--- config.mk ---
export PLATFORM = asap7
export DESIGN_NAME = layer_sequencer_flat
export DESIGN_NICKNAME = d
export VERILOG_FILES = /design/src/rtl/layer_sequencer_if.sv /design/src/rtl/layer_sequencer.sv /design/src/flat_wrapper.sv
export SDC_FILE = /design/constraint.sdc
export NUM_CORES = 1
export LEC_CHECK = 0
export ABC_AREA = 1
export BUFFER_PORTS_ARGS = -buffer_cell BUFx4_ASAP7_75t_R
export CAP_MARGIN = 10
export CORE_AREA = 0.8 0.8 10.7 10.9
export CORNER = BC
export DETAILED_ROUTE_END_ITERATION = 16
export DIE_AREA = 0 0 11.5 11.7
export PLACE_DENSITY = 0.78
export SKIP_LAST_GASP = 1
export SYNTH_ARGS = -nofsm -noshare
export SYNTH_HDL_FRONTEND = slang
export SYNTH_SLANG_ARGS = --single-unit
--- constraint.sdc ---
# times in ps, capacitances in fF
create_clock -name clk_i -period 380 [get_ports clk_i]
set_input_delay 76 -clock clk_i [delete_from_list [all_inputs] [get_ports clk_i]]
set_output_delay 76 -clock clk_i [all_outputs]
set_load 0.5 [all_outputs]
--- src/rtl/layer_sequencer_if.sv ---
// Handshake bundle between the layer sequencer and its CNN stage chain.
// Combinational wiring only, so it adds no latency.
// Stages hold their complete level until seen; the sequencer never stalls them.
interface layer_sequencer_if #(
  parameter int NUM_LAYERS = 8
);
  logic                  start;
  logic                  abort;
  logic [NUM_LAYERS-1:0] layer_complete;
  logic [NUM_LAYERS-1:0] layer_begin;
  logic [3:0]            cur_layer;
  logic                  busy;
  logic                  done;
  logic                  error;

  // Controller side: issues run requests, reports stage completions.
  modport master (
    output start, abort, layer_complete,
    input  layer_begin, cur_layer, busy, done, error
  );

  // Sequencer side.
  modport slave (
    input  start, abort, layer_complete,
    output layer_begin, cur_layer, busy, done, error
  );
endinterface

--- src/rtl/layer_sequencer.sv ---
// In-order scheduler that raises each CNN stage's begin level and watches its complete level.
// Latency: begin rises 1 cycle after an accepted start; begin drops 1 cycle after complete.
// No backpressure: complete is a level, latched into done_mask; start is ignored while busy.
module layer_sequencer #(
  parameter int              NUM_LAYERS = 8,
  parameter int              OVERLAP    = 1,
  parameter int              TO_W       = 20,
  parameter logic [TO_W-1:0] TIMEOUT    = 20'hFFFFF
) (
  input  logic                clk_i,
  input  logic                rst_i,
  layer_sequencer_if.slave    seq_io
);

  typedef enum logic [1:0] {
    S_IDLE = 2'd0,
    S_RUN  = 2'd1,
    S_FIN  = 2'd2,
    S_ERR  = 2'd3
  } state_t;

  state_t                state_q, state_d;
  logic [3:0]            head_q, head_d;
  logic [NUM_LAYERS-1:0] mask_q, mask_d;
  logic [NUM_LAYERS-1:0] begin_q, begin_d;
  logic [TO_W-1:0]       wd_q, wd_d;
  logic                  error_q, error_d;

  // Scratch values used while evaluating a RUN cycle.
  logic [3:0]            new_head;
  logic                  scan_stop;
  logic [TO_W-1:0]       wd_inc;

  // Stages that may run right now: the head, plus head+1 when overlapping,
  // never past the last stage.
  function automatic logic [NUM_LAYERS-1:0] armed_set(input logic [3:0] h);
    logic [NUM_LAYERS-1:0] a;
    a = '0;
    for (int k = 0; k < NUM_LAYERS; k++) begin
      if (k == int'(h) || (OVERLAP != 0 && k == int'(h) + 1)) begin
        a[k] = 1'b1;
      end
    end
    return a;
  endfunction

  // State register; reset wins over every other input.
  always_ff @(posedge clk_i) begin
    if (rst_i) begin
      state_q <= S_IDLE;
      head_q  <= '0;
      mask_q  <= '0;
      begin_q <= '0;
      wd_q    <= '0;
      error_q <= 1'b0;
    end else begin
      state_q <= state_d;
      head_q  <= head_d;
      mask_q  <= mask_d;
      begin_q <= begin_d;
      wd_q    <= wd_d;
      error_q <= error_d;
    end
  end

  // Next-state: latch completions, advance head over done stages, run the watchdog.
  always_comb begin
    state_d   = state_q;
    head_d    = head_q;
    mask_d    = mask_q;
    begin_d   = begin_q;
    wd_d      = wd_q;
    error_d   = error_q;
    new_head  = head_q;
    scan_stop = 1'b0;
    wd_inc    = wd_q + 1'b1;

    case (state_q)
      S_IDLE: begin
        begin_d = '0;
        // abort in the same cycle cancels the request.
        if (seq_io.start && !seq_io.abort) begin
          state_d = S_RUN;
          head_d  = '0;
          mask_d  = '0;
          wd_d    = '0;
          error_d = 1'b0;
          begin_d = armed_set(4'd0);
        end
      end

      S_RUN: begin
        if (seq_io.abort) begin
          state_d = S_IDLE;
          begin_d = '0;
        end else begin
          // Only armed stages can complete; early completes of head+1 are kept.
          mask_d = mask_q | (seq_io.layer_complete & armed_set(head_q));

          // Skip every consecutive done stage from the head; head stops at the
          // last stage so cur_layer stays a valid index after the final completion.
          for (int i = 0; i < NUM_LAYERS; i++) begin
            if (i >= int'(head_q) && !scan_stop) begin
              if (mask_d[i] && i < NUM_LAYERS - 1) begin
                new_head = 4'(i + 1);
              end else begin
                scan_stop = 1'b1;
              end
            end
          end

          if (&mask_d) begin
            state_d = S_FIN;
            head_d  = new_head;
            wd_d    = '0;
            begin_d = '0;
          end else if (new_head != head_q) begin
            // Progress beats a simultaneous watchdog expiry.
            head_d  = new_head;
            wd_d    = '0;
            begin_d = armed_set(new_head) & ~mask_d;
          end else if (wd_inc >= TIMEOUT) begin
            state_d = S_ERR;
            wd_d    = wd_inc;
            begin_d = '0;
            error_d = 1'b1;
          end else begin
            wd_d    = wd_inc;
            begin_d = armed_set(head_q) & ~mask_d;
          end
        end
      end

      S_FIN: begin
        state_d = S_IDLE;
        begin_d = '0;
      end

      S_ERR: begin
        state_d = S_IDLE;
        begin_d = '0;
      end

      default: begin
        state_d = S_IDLE;
        begin_d = '0;
      end
    endcase
  end

  assign seq_io.layer_begin = begin_q;
  assign seq_io.cur_layer   = head_q;
  assign seq_io.busy        = (state_q == S_RUN);
  assign seq_io.done        = (state_q == S_FIN);
  assign seq_io.error       = error_q;

endmodule

--- src/flat_wrapper.sv ---
// flat-port wrapper written by rule: the top's interface ports become plain ports
module layer_sequencer_flat 
#(
  parameter int              NUM_LAYERS = 8,
  parameter int              OVERLAP    = 1,
  parameter int              TO_W       = 20,
  parameter logic [TO_W-1:0] TIMEOUT    = 20'hFFFFF
)
  (clk_i, rst_i, seq_io_start, seq_io_abort, seq_io_layer_complete, seq_io_layer_begin, seq_io_cur_layer, seq_io_busy, seq_io_done, seq_io_error);
  layer_sequencer_if #(.NUM_LAYERS(NUM_LAYERS)) seq_io_i ();
  input  logic clk_i;
  input  logic rst_i;
  input wire logic [$bits(seq_io_i.start)-1:0] seq_io_start;
  input wire logic [$bits(seq_io_i.abort)-1:0] seq_io_abort;
  input wire logic [$bits(seq_io_i.layer_complete)-1:0] seq_io_layer_complete;
  output wire logic [$bits(seq_io_i.layer_begin)-1:0] seq_io_layer_begin;
  output wire logic [$bits(seq_io_i.cur_layer)-1:0] seq_io_cur_layer;
  output wire logic [$bits(seq_io_i.busy)-1:0] seq_io_busy;
  output wire logic [$bits(seq_io_i.done)-1:0] seq_io_done;
  output wire logic [$bits(seq_io_i.error)-1:0] seq_io_error;
  assign seq_io_i.start = seq_io_start;
  assign seq_io_i.abort = seq_io_abort;
  assign seq_io_i.layer_complete = seq_io_layer_complete;
  assign seq_io_layer_begin = seq_io_i.layer_begin;
  assign seq_io_cur_layer = seq_io_i.cur_layer;
  assign seq_io_busy = seq_io_i.busy;
  assign seq_io_done = seq_io_i.done;
  assign seq_io_error = seq_io_i.error;
  layer_sequencer #(.NUM_LAYERS(NUM_LAYERS), .OVERLAP(OVERLAP), .TO_W(TO_W), .TIMEOUT(TIMEOUT)) u_core (.clk_i(clk_i), .rst_i(rst_i), .seq_io(seq_io_i));
endmodule
==> metrics.yaml, run 1 <==
status: "complete, no violations"
synthTopCellsByArea: "DFFHQNx1, NAND3x1, NAND2x1"
hp-class: "flop to flop"
globalplace.congestion: 0.624
dp_hpwl_um: 636
rows: 37
ff2ff_setup_slack_ps: 19
cp_num_buf_inv: 2
yosys_warnings: 1
dr.first_iter.drc_count: 88
grt_use_total_pct: 7.55
synth_top_area_cell: "DFFHQNx1"
m2_length_um: 334
clockRootBuffer: "BUFx2"
fin_util_pct: 52.6
p_comb_share_pct: 18.9
synth_seq_area_share_pct: 26.6
grt_pass1_vias: 2946
cts_num_sinks: 43
grt_overflow: 0
required_ps: 411
cts_setup_buffers: 0
diodes: 0
post_cts_resized: 0
top_layer_used: "M5"
wl_per_cell_um: 1.63
crit_type: "flop to flop"
clock_path_buffers: 2
synthCells: 388
dr.pass1.iters: 4
fin_skew_ps: 4.69
r2r_end: "u_core.wd_q[13]$_SDFFE_PP0P_"
finalSetupTns_ps: 0
total_leakage_power_nw: 31.9
drc: 0
setup-violations-final: 0
start_util_pct: 47.7
power_density_mw_per_mm2: 8210
slowest_delay_ps: 73
switching_share_pct: 27.7
pin_count: 27
finalWirelength_um: 788
syn_avg_cell_area_um2: 0.121
end_kind: "flop"
die_area_um2: 135
worstHoldStart: "u_core.seq_io.error$_SDFFE_PP0P_"
die_w_um: 11.5
syn_area_um2: 47.1
min_path_cells: 1
p_clk_share_pct: 39.5
cp_cell_sequence: "NAND2x2 -> INVx1 -> NOR2x1 -> AOI21x1 -> INVx1 -> OAI21x1 -> NOR2x1 -> NAND3x1 -> NAND2x1 -> AOI21x1 -> OAI21x1 -> NOR2x2 -> NAND3x1 -> AOI21x1"
crit_slowest_cell: "DFFHQNx1"
fin_crit_ps: 361
die_h_um: 11.7
cp_top_family: "simple AND/OR/NAND/NOR gates"
antenna_left: 0
ir_worst_vdd_mv: 2.86
path_max_fanout: 12
cts_tree: "done"
max_cap_viol_count: 0
slew-limit-headroom_pct: 76.2
coreArea_um2: 98.7
power_switching_mw: 0.118
hold_viol_final: 0
via_per_inst: 6.31
synth_top_cell_area_share_pct: 26.6
start_kind: "flop"
finalCritPeriodShare_pct: 95.0
grt_setup_unrepaired: "false"
p_int_mw: 0.308
grt_pass1_wl_um: 1340
route.m3.wl_um: 369
cts_buffers: 5
clkLatencyLatePin_ps: 43
htree_num_levels: 2
p_seq_share_pct: 41.6
hold-path-endpoint: "u_core.seq_io.error$_SDFFE_PP0P_"
finalMaxSlewViolations: 0
ys_ff_latch: 43
synth_nets: 400
crit_top_cell: "AOI21x1"
synth_cell_types: 34
grt_max_degree: 17
syn2layout_area_growth_pct: 10.3
tightest_slew_ps: 76.2
port_buffers: 26
layout.nets: 421
clock.fmax_mhz: 2770
vias: 3055
layout-drive-gt1-share_pct: 22.0
wl_m4_um: 64
clk_pin_slew_ps: 32
arrival_ps: 392
r2r_cells: 14
hold_buffers: 0
regToRegStartpoint: "u_core.seq_io.cur_layer[1]$_SDFFE_PP0P_"
metrics by stage:
stage	setup WS, ps	power [mW]	cell area, um2	cells	hold slack, ps
finish	19.0	0.426	51.9	484	37.7
global route	8.71	0.436	51.9	484	39.0
CTS	23.9	0.428	51.9	484	38.2
detailed placement	29.8	0.264	50.4	476	36.9
global placement	28.3	0.264	50.4	476	36.4
floorplan	76.3	0.255	47.1	388	35.3
routing by layer:
| layer | vias up | global-route usage, % |
|---|---|---|
| M2 | 1610 | 18.2 |
| M5 | 0 | 1.95 |
| M3 | 140 | 14.9 |
| M6 | 0 | 0 |
| M7 | - | 0 |
| M4 | 20 | 1.68 |
| M1 | 1285 | - |
cell usage in the layout, fill, tap and decap left out, types with 3 or more instances in the layout:
master,instances
INVx1,62
NAND2x1,45
DFFHQNx1,43
NOR2x1,40
AOI21x1,28
BUFx4,26
NAND3x1,25
AO21x1,17
XOR2x2,14
OAI21x1,14
AND3x1,13
NOR3x1,12
AND2x2,10
OR2x2,6
AO32x1,6
NAND2x2,5
NOR2x2,5
AOI211x1,5
BUFx2,5
INVx2,4
AND4x1,4
OA21x2,3
OR3x1,3
synthesized netlist by cell type:
cell and number:
BUFx2 6, XNOR2x2 2, BUFx3 1, OAI21x1 14, AND2x4 1, NAND3x2 1
OR4x1 1, XOR2x2 14, OA21x2 3, INVx3 1, NOR3x1 12, NOR2x2 5
AO21x1 17, AOI211x1 5, INVx2 4, NAND2x1 45, INVx1 62, AO22x1 1
AO32x1 6, OR2x2 6, AO21x2 1, NAND2x2 5, AND4x1 4, BUFx6f 4
OR3x1 3, AND3x1 13, NAND3x1 25, AND5x1 1, DFFHQNx1 43, AOI21x1 28
OR4x2 1, BUFx8 3, NOR2x1 40, AND2x2 10
how the worst max path moves through the flow:
| stage | startpoint | end | cells past startpoint |
|---|---|---|---|
| 2_1_floorplan | seq_io_layer_complete[0] | u_core.seq_io.cur_layer[2]$_SDFFE_PP0P_ | 12 |
| 3_3_place_gp | u_core.seq_io.cur_layer[1]$_SDFFE_PP0P_ | u_core.wd_q[3]$_SDFFE_PP0P_ | 14 |
| 3_5_place_dp | u_core.seq_io.cur_layer[1]$_SDFFE_PP0P_ | u_core.wd_q[2]$_SDFFE_PP0P_ | 14 |
| 4_1_cts | u_core.seq_io.cur_layer[1]$_SDFFE_PP0P_ | u_core.wd_q[13]$_SDFFE_PP0P_ | 14 |
| 5_1_grt | u_core.seq_io.cur_layer[1]$_SDFFE_PP0P_ | u_core.wd_q[13]$_SDFFE_PP0P_ | 14 |
| 6_report | u_core.seq_io.cur_layer[1]$_SDFFE_PP0P_ | u_core.wd_q[13]$_SDFFE_PP0P_ | 14 |
power by group through the flow:
stage / combinational (mW) / clock, mW / sequential, mW
after floorplan: 0.0728 / 0 / 0.182
after global placement: 0.0800 / 0 / 0.184
after detailed placement: 0.0804 / 0 / 0.184
after CTS: 0.0806 / 0.170 / 0.177
after global routing: 0.0841 / 0.175 / 0.178
final: 0.0805 / 0.168 / 0.177
cells by family after synthesis:
logic type,after synthesis,share of synthesized area (%)
and+or+nand+nor,173,40.0
AOI/OAI and AO/OA,75,18.1
buffers and inverters,81,9.88
xor gates and xnor gates,16,5.45
DFF,43,26.6
final cells by class:
cell class	instances	area, um2
inverter	67	3.02
timing repair buffer	28	2.83
clock buffer	8	1.47
sequential	43	12.5
multi-input combinational	264	29.9
tap	74	2.16
fill	515	46.8
state kept, by name, indices dropped and copies added (netlist names):
register and cells:
u_core.wd_q 20, u_core.seq_io.layer_begin 8, u_core.state_q 2, u_core.mask_q 8, u_core.seq_io.cur_layer 4, u_core.seq_io.error 1
Power figures use the tool's default switching activity.
==> run 2, diff against run 1 <==
CTS_CLUSTER_DIAMETER = 50   (was default)
PLACE_DENSITY = default   (was 0.78)
PLACE_DENSITY_LB_ADDON = 0.1   (was default)
SKIP_CTS_REPAIR_TIMING = 1   (was default)
==> run 2 against run 1 <==
Effect of this change:
- sequential power barely moved
- clock skew up 0.13 ps
- count of clock-buffer cells in the layout down 1
- non-clock buffer count fell by 1
- critical path depth is the same
- cell count decreased by 0.41%
- wire length increased by 5.3%
- sequential share of layout area is 0.40 points higher
- die area stayed put
- combinational power grew 0.6%
- first-iteration DRC count down 40%
==> metrics.yaml, run 2 (synthesis gave the netlist of run 1 again) <==
status: "complete, no violations"  # unchanged
clkLatencyLatePin_ps: 42  # was 43 ps
dr.pass1.iters: 3  # was 4
required_ps: 409  # was 411 ps
power_density_mw_per_mm2: 7000  # was 8210 mW/mm2
grt_pass1_vias: 2871  # was 2946
clock.fmax_mhz: 2780  # was 2770 MHz
fin_util_pct: 51.7  # was 52.6%
die_h_um: 11.7  # unchanged
die_w_um: 11.5  # unchanged
fin_cells: 482  # was 484
cts_num_sinks: 43  # unchanged
htree_num_levels: 2  # unchanged
max_cap_viol_count: 0  # unchanged
dr.first_iter.drc_count: 53  # was 88
clock_path_buffers: 2  # unchanged
hp-class: "flop to flop"  # unchanged
start_kind: "flop"  # unchanged
rows: 37  # unchanged
crit_slowest_cell: "DFFHQNx1"  # unchanged
vias: 3070  # was 3055
setup-violations-final: 0  # unchanged
layout-drive-gt1-share_pct: 21.6  # was 22.0%
place_ws_ps: 29.7  # was 29.8 ps
clockRootBuffer: "BUFx2"  # unchanged
start_util_pct: 47.7  # unchanged
end_kind: "flop"  # unchanged
syn2layout_area_growth_pct: 8.46  # was 10.3%
grt_overflow: 0  # unchanged
grt_use_total_pct: 7.89  # was 7.55%
diodes: 0  # unchanged
dp_hpwl_um: 655  # was 636 um
coreArea_um2: 98.7  # unchanged
regMostFlops: "u_core.wd_q"  # unchanged
finalMaxSlewViolations: 0  # unchanged
path_max_fanout: 9  # was 12
mostFrequentLayoutCell: "INVx1"  # unchanged
grt_pass1_wl_um: 1370  # was 1340 um
layout.nets: 420  # was 421
total_leakage_power_nw: 31.0  # was 31.9 nW
grt_max_degree: 17  # unchanged
design_area_um2: 51.0  # was 51.9 um2
tightest_slew_ps: 90.5  # was 76.2 ps
fin_crit_ps: 360  # was 361 ps
cts_tree: "done"  # unchanged
power_mw: 0.357  # was 0.426 mW
die_area_um2: 135  # unchanged
seqCellArea_um2: 12.5  # unchanged
globalplace.congestion: 0.597  # was 0.624
drc: 0  # unchanged
dp.cells: 475  # was 476
antenna_left: 0  # unchanged
largest_reg_flops: 20  # unchanged
wl_m4_um: 62  # was 64 um
m2_length_um: 385  # was 334 um
ir_worst_vdd_mv: 2.19  # was 2.86 mV
cts_buffers: 5  # unchanged
route.m3.wl_um: 367  # was 369 um
grt_setup_unrepaired: "false"  # unchanged
finalCritPeriodShare_pct: 94.7  # was 95.0%
via_per_inst: 6.37  # was 6.31
finalSetupTns_ps: 0  # unchanged
fin_ws_ps: 20.1  # was 19.0 ps
crit_type: "flop to flop"  # unchanged
crit_top_cell: "OAI21x1"  # was AOI21x1
pin_count: 27  # unchanged
hold_viol_final: 0  # unchanged
wl_per_cell_um: 1.72  # was 1.63 um
n_fill_cell: 551  # was 515
arrival_ps: 389  # was 392 ps
placed_cell_area_um2: 50.3  # was 50.4 um2
slowest_delay_ps: 72  # was 73 ps
fin_skew_ps: 4.82  # was 4.69 ps
clk_pin_slew_ps: 31  # was 32 ps
multi_input_area_um2: 29.9  # unchanged
slew-limit-headroom_pct: 71.7  # was 76.2%
holdWs_ps: 38.0  # was 37.7 ps
port_buffers: 26  # unchanged
cp_cell_sequence: "NAND2x2 -> INVx1 -> NOR2x1 -> AOI21x1 -> INVx1 -> OAI21x1 -> NOR2x1 -> NAND3x1 -> NAND2x1 -> AOI21x1 -> OAI21x1 -> OAI21x1 -> NAND2x2 -> OAI21x1"  # was NAND2x2 -> INVx1 -> NOR2x1 -> AOI21x1 -> INVx1 -> OAI21x1 -> NOR2x1 -> NAND3x1 -> NAND2x1 -> AOI21x1 -> OAI21x1 -> NOR2x2 -> NAND3x1 -> AOI21x1
finalWirelength_um: 830  # was 788 um
most-common-layout-cells: "INVx1, NAND2x1, DFFHQNx1, NOR2x1, AOI21x1"  # unchanged
run 2: per-layer routing:
layer / share of wire [%] / global-route usage [%]
M6: 0 / 0
M4: 7.5 / 1.94
M5: 1.6 / 1.45
M2: 46 / 20.3
M7: 0 / 0
M3: 44 / 14.8
run 2: final timing paths:
check / slack, ps / end / depth (start not counted) / start
setup / recovery: 20 / u_core.seq_io.cur_layer[2]$_SDFFE_PP0P_ / 14 / u_core.seq_io.cur_layer[1]$_SDFFE_PP0P_
hold reg to reg: 38 / u_core.seq_io.error$_SDFFE_PP0P_ / 1 / u_core.seq_io.error$_SDFFE_PP0P_
setup reg to reg: 20 / u_core.seq_io.cur_layer[2]$_SDFFE_PP0P_ / 14 / u_core.seq_io.cur_layer[1]$_SDFFE_PP0P_
hold / removal: 38 / u_core.seq_io.error$_SDFFE_PP0P_ / 1 / u_core.seq_io.error$_SDFFE_PP0P_
run 2: where the power goes:
part / switching [mW] / internal, mW
Sequential: 0.00365 / 0.173
Clock: 0.0571 / 0.0421
Combinational: 0.0530 / 0.0279
run 2: cell type report:
class	instances	area share, %
well taps	74	4.23
flip-flops and latches	43	24.6
inverters	67	5.91
clock buffers	7	1.40
multi-input cells	264	58.5
repair buffers	27	5.37
run 2: worst max-delay path, delay by kind of cell, from the launching register on:
family          cells  cell delay [ps]
buf+inv             2               43
flops               1               72
compound gates      6              116
simple gates        6              112
==> run 3, diff against run 2 <==
RECOVER_POWER = 100   (was default)
==> run 3 against run 2 <==
Effect of this change:
- sequential cell count unchanged
- sequential share of layout area about the same
- die area unchanged
- worst setup slack about the same
- wire length unchanged
- first-iteration DRC count unchanged
- design area down 0.11%
- sequential power about the same
- largest power group unchanged
- highest routed layer unchanged
==> metrics.yaml, run 3 (synthesis gave the netlist of run 1 again) <==
status: "complete, no violations"  # unchanged
ff2ff_setup_slack_ps: 20  # about the same
wl_per_cell_um: 1.72  # unchanged
die_area_um2: 135  # unchanged
vias: 3069  # was 3070
rows: 37  # unchanged
most-common-layout-cells: "INVx1, NAND2x1, DFFHQNx1, NOR2x1, AOI21x1"  # unchanged
die_w_um: 11.5  # unchanged
hold_viol_final: 0  # unchanged
diodes: 0  # unchanged
port_buffers: 26  # unchanged
ir_worst_vdd_mv: 2.19  # about the same
crit_slowest_cell: "DFFHQNx1"  # unchanged
power_density_mw_per_mm2: 7000  # about the same
dr.first_iter.drc_count: 53  # unchanged
regToRegStartpoint: "u_core.seq_io.cur_layer[1]$_SDFFE_PP0P_"  # unchanged
htree_num_levels: 2  # unchanged
cts_buffers: 5  # unchanged
slowest_delay_ps: 72  # about the same
grt_pass1_wl_um: 1370  # unchanged
power_mw: 0.357  # about the same
grt_pass1_vias: 2871  # unchanged
crit_start: "u_core.seq_io.cur_layer[1]$_SDFFE_PP0P_"  # unchanged
dr.pass1.iters: 3  # unchanged
r2r_end: "u_core.seq_io.cur_layer[2]$_SDFFE_PP0P_"  # unchanged
min_path_cells: 1  # unchanged
cts_num_sinks: 43  # unchanged
clkLatencyLatePin_ps: 42  # about the same
grt_max_degree: 17  # unchanged
clk_pin_slew_ps: 31  # about the same
slew-limit-headroom_pct: 70.6  # was 71.7%
required_ps: 409  # about the same
dp_hpwl_um: 655  # unchanged
finalWirelength_um: 830  # unchanged
crit_type: "flop to flop"  # unchanged
clockRootBuffer: "BUFx2"  # unchanged
max_cap_viol_count: 0  # unchanged
cts_tree: "done"  # unchanged
clock_path_buffers: 2  # unchanged
path_max_fanout: 9  # unchanged
layout-drive-gt1-share_pct: 21.1  # was 21.6%
largest_reg_flops: 20  # unchanged
syn2layout_area_growth_pct: 8.33  # was 8.46%
start_util_pct: 47.7  # unchanged
coreArea_um2: 98.7  # unchanged
fin_crit_ps: 360  # about the same
hold-path-endpoint: "u_core.seq_io.error$_SDFFE_PP0P_"  # unchanged
layout.nets: 420  # unchanged
worstHoldStart: "u_core.seq_io.error$_SDFFE_PP0P_"  # unchanged
cp_cell_sequence: "NAND2x2 -> INVx1 -> NOR2x1 -> AOI21x1 -> INVx1 -> OAI21x1 -> NOR2x1 -> NAND3x1 -> NAND2x1 -> AOI21x1 -> OAI21x1 -> OAI21x1 -> NAND2x2 -> OAI21x1"  # unchanged
arrival_ps: 389  # about the same
n_fill_cell: 552  # was 551
finalCritPeriodShare_pct: 94.7  # about the same
end_kind: "flop"  # unchanged
hp-class: "flop to flop"  # unchanged
grt_use_total_pct: 7.89  # unchanged
start_kind: "flop"  # unchanged
r2r_cells: 14  # unchanged
pin_count: 27  # unchanged
die_h_um: 11.7  # unchanged
tightest_slew_ps: 94.0  # was 90.5 ps
regMostFlops: "u_core.wd_q"  # unchanged
fin_skew_ps: 4.82  # about the same
grt_overflow: 0  # unchanged
total_leakage_power_nw: 30.9  # was 31.0 nW
setup-violations-final: 0  # unchanged
crit_top_cell: "OAI21x1"  # unchanged
grt_setup_unrepaired: "false"  # unchanged
finalSetupTns_ps: 0  # unchanged
clock.fmax_mhz: 2780  # about the same
drc: 0  # unchanged
finalMaxSlewViolations: 0  # unchanged
via_per_inst: 6.37  # about the same
antenna_left: 0  # unchanged
mostFrequentLayoutCell: "INVx1"  # unchanged
globalplace.congestion: 0.597  # unchanged
==> run 3: changes by cell type in the layout (fill, tap and decap cells not counted) <==
cell	delta
INVx1	+2
INVx2	-2
BUFx2	+1
BUFx4	-1
==> run 3: how the worst max path moves through the flow <==
stage / end
after floorplan: u_core.seq_io.cur_layer[2]$_SDFFE_PP0P_
after global placement: u_core.seq_io.cur_layer[2]$_SDFFE_PP0P_
after detailed placement: u_core.seq_io.cur_layer[2]$_SDFFE_PP0P_
after CTS: u_core.seq_io.cur_layer[2]$_SDFFE_PP0P_
after global routing: u_core.seq_io.cur_layer[2]$_SDFFE_PP0P_
final: u_core.seq_io.cur_layer[2]$_SDFFE_PP0P_
==> run 3: cell type report <==
type                       instances  area, um2  area share (%)
multi-input combinational        264       29.9            58.6
sequential                        43       12.5            24.6
inverter                          67       2.99            5.86
timing repair buffer              27       2.71            5.32
tap                               74       2.16            4.23
clock buffer                       7      0.714            1.40
==> run 3: routing by layer <==
metal	vias to the layer above	global-route usage, %	wire length (um)
M5	0	1.45	13
M2	1641	20.3	385
M3	134	14.8	367
M7	-	0	0
M4	12	1.94	62
M6	0	0	0
M1	1282	-	-
==> run 3: through the flow <==
step	cells	hold slack (ps)	setup slack [ps]	instance area [um2]	utilization [%]
after CTS	482	38.6	23.9	51.0	51.7
after global placement	475	36.8	27.7	50.3	51.0
after global routing	482	40.4	5.76	51.0	51.6
after floorplan	388	35.3	76.3	47.1	-
final	482	38.0	20.1	51.0	51.6
after detailed placement	475	37.0	29.7	50.3	51.0
==> run 3: report_power, final <==
| part | internal, mW | switching, mW |
|---|---|---|
| clock | 0.0421 | 0.0571 |
| combinational | 0.0278 | 0.0530 |
| sequential | 0.173 | 0.00355 |
| total | 0.243 | 0.114 |
==> run 3: worst max-delay path, delay by kind of cell, from the launching register on <==
family,cells,cell delay [ps]
AOI/OAI and AO/OA,6,116
and+or+nand+nor,6,112
DFF,1,72
buffers and inverters,2,43
